===== config.mk =====
export PLATFORM = asap7
export DESIGN_NAME = pixel_write_arbiter
export DESIGN_NICKNAME = d
export VERILOG_FILES = /design/src/rtl/pixel_write_arbiter.sv
export SDC_FILE = /design/constraint.sdc
export NUM_CORES = 1
export LEC_CHECK = 0
export BUFFER_PORTS_ARGS = -buffer_cell BUFx2_ASAP7_75t_R
export CORE_MARGIN = 0.75
export CORE_UTILIZATION = 35
export CORNER = BC
export DETAILED_ROUTE_END_ITERATION = 10
export HOLD_SLACK_MARGIN = 3.0
export PLACE_DENSITY = 0.57
export SYNTH_ARGS = -nofsm -noshare
export SYNTH_HDL_FRONTEND = slang
export SYNTH_SLANG_ARGS = --single-unit

===== constraint.sdc =====
# times in ps, capacitances in fF
create_clock -name clock -period 290 [get_ports clock]
set_input_delay 43.5 -clock clock [delete_from_list [all_inputs] [get_ports clock]]
set_output_delay 43.5 -clock clock [all_outputs]
set_load 5 [all_outputs]

===== src/rtl/pixel_write_arbiter.sv =====
// Pixel write arbiter: merges the block-drawer and player-drawer pixel
// streams into a 4-deep FIFO and drains it one pixel per cycle into the
// VGA adapter write port. Off-screen pixels are accepted but dropped and counted.
module pixel_write_arbiter (
  input  logic       clock,
  input  logic       reset,
  input  logic       blk_valid,
  input  logic [7:0] blk_x,
  input  logic [6:0] blk_y,
  input  logic [2:0] blk_colour,
  output logic       blk_ready,
  input  logic       ply_valid,
  input  logic [7:0] ply_x,
  input  logic [6:0] ply_y,
  input  logic [2:0] ply_colour,
  output logic       ply_ready,
  input  logic       hold,
  output logic [7:0] vga_x,
  output logic [6:0] vga_y,
  output logic [2:0] vga_colour,
  output logic       vga_plot,
  output logic [7:0] drop_count,
  output logic [2:0] fifo_count
);

  typedef enum logic {
    PRI_BLK = 1'b0,
    PRI_PLY = 1'b1
  } pri_t;

  pri_t        pri;
  logic [17:0] mem [4];
  logic [1:0]  wr_ptr;
  logic [1:0]  rd_ptr;

  logic        full;
  logic        empty;
  logic        contended;
  logic        accept;
  logic        in_range;
  logic        push;
  logic        pop;
  logic [7:0]  sel_x;
  logic [6:0]  sel_y;
  logic [2:0]  sel_colour;

  // Grant selection: a port is ready only when it is valid and granted,
  // so ready doubles as the handshake strobe. Full blocks acceptance even
  // when a pop happens in the same cycle.
  always_comb begin
    full      = (fifo_count == 3'd4);
    empty     = (fifo_count == 3'd0);
    contended = blk_valid && ply_valid;
    blk_ready = 1'b0;
    ply_ready = 1'b0;
    if (reset && !full) begin
      if (contended) begin
        if (pri == PRI_BLK) blk_ready = 1'b1;
        else                ply_ready = 1'b1;
      end else begin
        blk_ready = blk_valid;
        ply_ready = ply_valid;
      end
    end
  end

  // Mux the granted pixel and classify it as on-screen or clipped.
  always_comb begin
    sel_x      = ply_ready ? ply_x      : blk_x;
    sel_y      = ply_ready ? ply_y      : blk_y;
    sel_colour = ply_ready ? ply_colour : blk_colour;
    accept     = blk_ready || ply_ready;
    in_range   = (sel_x < 8'd160) && (sel_y < 7'd120);
    push       = accept && in_range;
    pop        = !hold && !empty;
  end

  // FIFO storage; contents need no reset since the pointers are cleared.
  always_ff @(posedge clock) begin
    if (push) mem[wr_ptr] <= {sel_x, sel_y, sel_colour};
  end

  // FIFO pointers and occupancy; push and pop may happen together.
  always_ff @(posedge clock) begin
    if (!reset) begin
      wr_ptr     <= '0;
      rd_ptr     <= '0;
      fifo_count <= '0;
    end else begin
      if (push) wr_ptr <= wr_ptr + 2'd1;
      if (pop)  rd_ptr <= rd_ptr + 2'd1;
      case ({push, pop})
        2'b10:   fifo_count <= fifo_count + 3'd1;
        2'b01:   fifo_count <= fifo_count - 3'd1;
        default: fifo_count <= fifo_count;
      endcase
    end
  end

  // VGA write port: load head entry and strobe plot on each pop.
  always_ff @(posedge clock) begin
    if (!reset) begin
      vga_x      <= '0;
      vga_y      <= '0;
      vga_colour <= '0;
      vga_plot   <= 1'b0;
    end else if (pop) begin
      {vga_x, vga_y, vga_colour} <= mem[rd_ptr];
      vga_plot                   <= 1'b1;
    end else begin
      vga_plot <= 1'b0;
    end
  end

  // Saturating count of clipped pixels.
  always_ff @(posedge clock) begin
    if (!reset) begin
      drop_count <= '0;
    end else if (accept && !in_range && drop_count != 8'hFF) begin
      drop_count <= drop_count + 8'd1;
    end
  end

  // Round-robin pointer: flips only after a two-way contended grant.
  always_ff @(posedge clock) begin
    if (!reset) begin
      pri <= PRI_BLK;
    end else if (accept && contended) begin
      pri <= (pri == PRI_BLK) ? PRI_PLY : PRI_BLK;
    end
  end

endmodule


==> out/results.ini, run 1 <==
[status]
outcome = finished clean

[synthesis]
synth_nets = 645
synthFlopType = DFFHQNx1
synth_cell_types = 33
synth_area_per_cell_sq_um = 0.129
synthCells = 604
synthArstFlopShare_pct = 0
synth_compound_area_share_pct = 28.1
synthXorXnorAreaFrac_pct = 0.619
synth_simple_gate_area_share_pct = 22.1
ys_ff_latch = 107
yosysWarnings = 1
synthesis.area_sq_um = 77.7
synth_comb_area_leader = compound AO/OA/AOI/OAI gates
yosysSeqAreaShare_pct = 40.2
synth_fa_ha_area_share_pct = 0

[clock_tree]
cts.clk_slew.worst_paths_ps = 23
root_buffer = BUFx4
cts_sinks = 107
htreeDepth = 3
cts_buffer_depth = 2
hold_buffers = 0
cts_tree = built
clk_latency_ps = 51
cts_buffers = 9

[critical_path]
worst-setup-path-type = reg2reg
critPathTopFamily = compound AO/OA/AOI/OAI gates
crit_start = fifo_count[0]
rr_endpoint = mem[1][13]
endpoint = mem[1][13]
crit_path_top_delay_cell = DFFHQNx1
regToRegSetupSlack_ps = 13
reg2regPathDepth = 7
rr_startpoint = fifo_count[0]
cp_max_fo = 20
critPathMaxStageDelay_ps = 55
end_kind = flip-flop
crit_required_ps = 328
crit_chain = AND2x4, AO221x2, BUFx3, NOR3x1, OA211x2, NAND2x2, AOI21x1
cp_num_cells = 7
worst-path-buf-inv = 1
startpoint_type = flip-flop
cp.arrival_ps = 315

[route]
ant_nets = 0
wl_per_cell_microns = 2.21
m2Wirelength_microns = 683
vias = 5416
drt-initial-drc-count = 114
drcViolationCount = 0
viasPerCell = 7.04
drt-pass1-iter-count = 2
topRoutingLayerUsed = M5
m3_length_microns = 854
dr_wl_m4_microns = 111
drt_wl_total_microns = 1700

[global_routing]
grt_pass1_vias = 5186
grt_util_all_layers_pct = 7.98
grt_pass1_wl_microns = 2660
grt_max_degree = 57
overflow = 0

[cells_and_area]
final_nets = 697
final_common_cell = DFFHQNx1
drive_gt1_share_pct = 32.5
diodes = 0
area_growth_pct = 10.1
fillerInstances = 1088
final_cell_mix = DFFHQNx1 (107), AOI21x1 (92), BUFx2 (73), INVx1 (65), AND3x1 (64)

[sta]
setup_slack_ps = 13.1
setup_viol = 0
fmax_mhz = 3610
relSlewSlack_pct = 54.8
min_period_ps = 277
min_period_over_period_pct = 95.5
maxSlewViolCount = 0
hold_slack_ps = 12.4
grt_setup_unrepaired = false
fin_worst_skew_ps = 3.44
worst-slew-pin-transition_ps = 145
fin_tns_setup_ps = 0
timing_hold_violations_final = 0

[floorplanning]
initial_utilization_pct = 35.9
die_w_microns = 16.4
die_y_microns = 16.4
row_count = 54
dieArea_sq_um = 269
core_sq_um = 217
io_pins = 73

[power]
ir_drop_mv = 3.99
cellPowerDensity_nw_per_um2 = 18600
design_power_total_mw = 1.59
p_leak_nw = 54.8

[place]
dp_hpwl_microns = 1180
pre_cts_slack_ps = 10.6
place.port_buffers = 72
place.gp.congestion = 0.547

[hold_path]
min_from = blk_x[2]
holdCritPathClass = in2reg

[run]
maxCapViolCount = 0

-- timing repair --
item | 4_1_cts | 5_1_grt
setup buffers | 0 | 0
gates resized for setup | 0 | 1
setup endpoints to repair | 0 | 8
-- sequential cells by signal (all words and copies together) (netlist names) --
| name | count |
|---|---|
| drop_count | 8 |
| vga_plot | 1 |
| fifo_count | 3 |
| pri | 1 |
| vga_colour | 3 |
| vga_x | 8 |
| wr_ptr | 2 |
| rd_ptr | 2 |
| vga_y | 7 |
| mem | 72 |
-- how the worst min path moves through the flow --
| stage | cells past startpoint | to | slack, ps |
|---|---|---|---|
| after CTS | 3 | mem[3][12] | 11 |
| after global placement | 1 | mem[1][0] | 36 |
| final | 3 | mem[3][12] | 12 |
| after floorplan | 1 | mem[1][0] | 35 |
| after detailed placement | 1 | mem[1][14] | 36 |
| after global routing | 3 | mem[3][12] | 10 |
-- cells by family (layout without fill, tap and decap cells) --
kind of cell,count (synthesis),after routing
simple gates,189,189
compound gates,193,193
buf+inv,112,169
flops,107,107
xor+xnor,3,3
-- metal layers --
metal | global-route usage, % | up-vias
M3 | 16.7 | 228
M7 | 0 | -
M1 | - | 2170
M6 | 0 | 0
M5 | 1.83 | 0
M4 | 2.41 | 64
M2 | 17.8 | 2954
-- Yosys cell counts (3+ instances only) --
cell | instances | area, sq um
NOR2x1 | 5 | 0.437
NAND2x2 | 3 | 0.437
OA211x2 | 40 | 4.67
BUFx2 | 33 | 2.41
OR4x1 | 3 | 0.306
OA21x2 | 32 | 3.27
AO21x1 | 20 | 1.75
BUFx6f | 5 | 0.729
NAND2x1 | 52 | 4.55
OR3x1 | 15 | 1.31
AND3x1 | 64 | 5.60
BUFx3 | 4 | 0.350
AOI21x1 | 92 | 10.7
AND4x1 | 14 | 1.43
DFFHQNx1 | 107 | 31.2
AND2x2 | 28 | 2.45
INVx1 | 65 | 2.84
XNOR2x2 | 3 | 0.481
-- per-stage QoR --
| stage | util (%) | area, sq um | cells |
|---|---|---|---|
| after floorplan | - | 77.7 | 604 |
| after CTS | 39.5 | 85.5 | 769 |
| after global routing | 39.5 | 85.6 | 769 |
| after detailed placement | 38.5 | 83.4 | 753 |
| final | 39.5 | 85.6 | 769 |
| after global placement | 38.5 | 83.4 | 753 |
-- worst min-delay path, stage by stage --
cell	delay, ps
BUFx2	11
AOI21x1	12
AOI21x1	8
-- cell type report --
class / instances / area, sq um / share of cell area (%)
inverters: 67 / 2.97 / 3.48
clock buffers: 15 / 2.01 / 2.35
repair buffers: 86 / 6.53 / 7.63
well taps: 108 / 3.15 / 3.68
multi-input cells: 385 / 39.6 / 46.3
flip-flops and latches: 107 / 31.2 / 36.5
clock inverters: 1 / 0.102 / 0.119
-- power by group --
group / internal [mW] / leakage [nW] / switching (mW) / total [mW]
clock network: 0.175 / 1.76 / 0.189 / 0.364
registers: 0.751 / 15.5 / 0.0875 / 0.838
logic: 0.181 / 37.6 / 0.204 / 0.385
total: 1.11 / 54.8 / 0.480 / 1.59
(Power assumes the default switching activity.)
==> inputs of run 2 (changes only) <==
- BUFFER_PORTS_ARGS: -buffer_cell BUFx2_ASAP7_75t_R -> -buffer_cell BUFx3_ASAP7_75t_R
- CORE_UTILIZATION: 35 -> 50
- PLACE_DENSITY: 0.57 -> 0.75
==> out/results.ini, run 2 (synthesis gave the netlist of run 1 again) <==
[status]
outcome = finished clean

[sta]
grt_setup_unrepaired = false
min_period_over_period_pct = 93.3  ; -2.2 points
relSlewSlack_pct = 59.7  ; +4.9 points
fmax_mhz = 3700  ; +2.3%
maxSlewViolCount = 0  ; unchanged
timing_hold_violations_final = 0  ; unchanged
setup_viol = 0  ; unchanged
fin_worst_skew_ps = 3.57  ; +0.123 ps
fin_tns_setup_ps = 0  ; unchanged
worst-slew-pin-transition_ps = 129  ; -15.7 ps
min_period_ps = 271  ; -6.32 ps

[global_routing]
grt_pass1_wl_microns = 2520  ; -5.3%
overflow = 0  ; unchanged
grt_pass1_vias = 5096  ; -1.7%
grt_util_all_layers_pct = 10.3  ; +2.3 points
grt_max_degree = 57  ; unchanged

[critical_path]
regToRegSetupSlack_ps = 19  ; +6 ps
crit_required_ps = 327  ; about the same
worst-setup-path-type = reg2reg
cp.arrival_ps = 308  ; -7 ps
reg2regPathDepth = 7  ; unchanged
crit_start = fifo_count[0]
rr_startpoint = fifo_count[0]
cp_max_fo = 20  ; unchanged
startpoint_type = flip-flop
rr_endpoint = mem[2][16]
end_kind = flip-flop

[clock_tree]
cts_buffer_depth = 2  ; unchanged
clk_latency_ps = 50  ; about the same
cts_tree = built
cts_sinks = 107  ; unchanged
root_buffer = BUFx4
ctsResizeCount = 0  ; unchanged
cts.clk_slew.worst_paths_ps = 23  ; about the same
hold_buffers = 0  ; unchanged
postCtsSetupRepairBufs = 0  ; unchanged
cts_buffers = 9  ; unchanged
htreeDepth = 3  ; unchanged

[floorplanning]
dieArea_sq_um = 195  ; -27%
die_w_microns = 14.0  ; -15%
initial_utilization_pct = 51.5  ; +16 points
row_count = 45  ; -17%
die_y_microns = 14.0  ; -15%
io_pins = 73  ; unchanged
core_sq_um = 151  ; -30%

[cells_and_area]
drive_gt1_share_pct = 32.4  ; -0.10 points
reg_top3 = mem x72, drop_count x8, vga_x x8
largest_register_ffs = 72  ; unchanged
final_common_cell = DFFHQNx1
final_nets = 696  ; -0.14%
fillerInstances = 823  ; -24%
top_register = mem
seq_area_sq_um = 31.2  ; unchanged
area_growth_pct = 11.4
multi_input_area_sq_um = 39.5  ; -0.15%
final_cell_mix = DFFHQNx1 (107), AOI21x1 (92), BUFx3 (81), INVx1 (65), AND3x1 (64)
finalInstanceArea_sq_um = 86.6  ; +1.2%
diodes = 0  ; unchanged

[power]
p_leak_nw = 57.4  ; +4.7%
p_int_mw = 1.18  ; +6.4%
cellPowerDensity_nw_per_um2 = 19100  ; +3.2%
p_switching_mw = 0.479  ; -0.24%
combPwrFrac_pct = 23.7  ; -0.5 points
seqPwrFrac_pct = 50.8  ; -2.0 points
swShare_pct = 28.9  ; -1.3 points
clkPwrFrac_pct = 25.5  ; +2.5 points
ir_drop_mv = 3.88  ; -2.8%
design_power_total_mw = 1.66  ; +4.4%

[route]
viasPerCell = 7.32  ; +3.9%
drcViolationCount = 0  ; unchanged
m2Wirelength_microns = 609  ; -11%
dr_wl_m4_microns = 132  ; +19%
m3_length_microns = 791  ; -7.4%
drt_wl_total_microns = 1580  ; -7.4%
drt-initial-drc-count = 131  ; +15%
vias = 5488  ; +1.3%
wl_per_cell_microns = 2.10  ; -5.1%
ant_nets = 0  ; unchanged
drt-pass1-iter-count = 4  ; +2

[hold_path]
hold_depth = 3  ; unchanged
hold_end = mem[3][14]
min_from = blk_x[4]
holdCritPathClass = in2reg

[place]
place.port_buffers = 72  ; unchanged
placed_area_sq_um = 84.0  ; +0.73%
dp_hpwl_microns = 1110  ; -6.0%
place.gp.congestion = 0.538  ; -1.7%

[run]
maxCapViolCount = 0  ; unchanged

[run 2: cell count changes in the layout (fill, tap and decap cells not counted)]
cell    delta
BUFx24     +1
BUFx2     -72
BUFx4f     -1
INVx5      -1
BUFx3     +68
BUFx6f     +3
AND2x4     -1
BUFx12     +1
AND2x2     +1
[run 2: layer usage]
| metal | vias to the layer above | part of all wire [%] | GRT usage [%] |
|---|---|---|---|
| M7 | - | 0 | 0 |
| M6 | 0 | 0 | 0 |
| M5 | 0 | 2.7 | 3.05 |
| M4 | 53 | 8.4 | 2.40 |
| M3 | 307 | 50 | 21.2 |
| M2 | 2960 | 39 | 23.2 |
| M1 | 2168 | - | - |
[run 2: worst max-delay path, cell delays in order, from the launching register on]
cell	delay (ps)
DFFHQNx1	55
AND2x4	24
AO221x2	28
BUFx6f	23
NOR3x1	18
OA211x2	43
NAND2x2	40
AOI21x1	17
[run 2: worst max path at each step]
stage                 endpoint  depth (start not counted)
detailed placement  mem[2][16]                          8
global route        mem[2][16]                          7
finish              mem[2][16]                          7
floorplan           mem[0][10]                          9
global placement    mem[2][16]                          8
CTS                 mem[2][10]                          7
[run 2: power by group through the flow]
stage / logic, mW / clock network (mW) / registers, mW
floorplan: 0.327 / 0 / 0.856
global placement: 0.389 / 0 / 0.865
detailed placement: 0.394 / 0 / 0.867
CTS: 0.394 / 0.421 / 0.842
global route: 0.413 / 0.437 / 0.850
finish: 0.393 / 0.422 / 0.842
[run 2: through the flow]
step | utilization [%] | setup WS, ps | cells | hold WS (ps)
after CTS | 57.4 | 25.0 | 750 | 10.8
after global placement | 55.7 | 31.7 | 734 | 35.9
final | 57.4 | 19.4 | 750 | 12.8
after floorplan | - | 49.6 | 604 | 35.2
after detailed placement | 55.7 | 27.6 | 734 | 36.1
after global routing | 57.4 | 12.1 | 750 | 9.13
[run 2: cell type report]
cell class                      instances  area share, %
Multi-Input combinational cell        385           45.7
Sequential cell                       107           36.0
Timing Repair Buffer                   85           8.86
Inverter                               67           3.44
Tap cell                               90           3.03
Clock buffer                           16           2.96
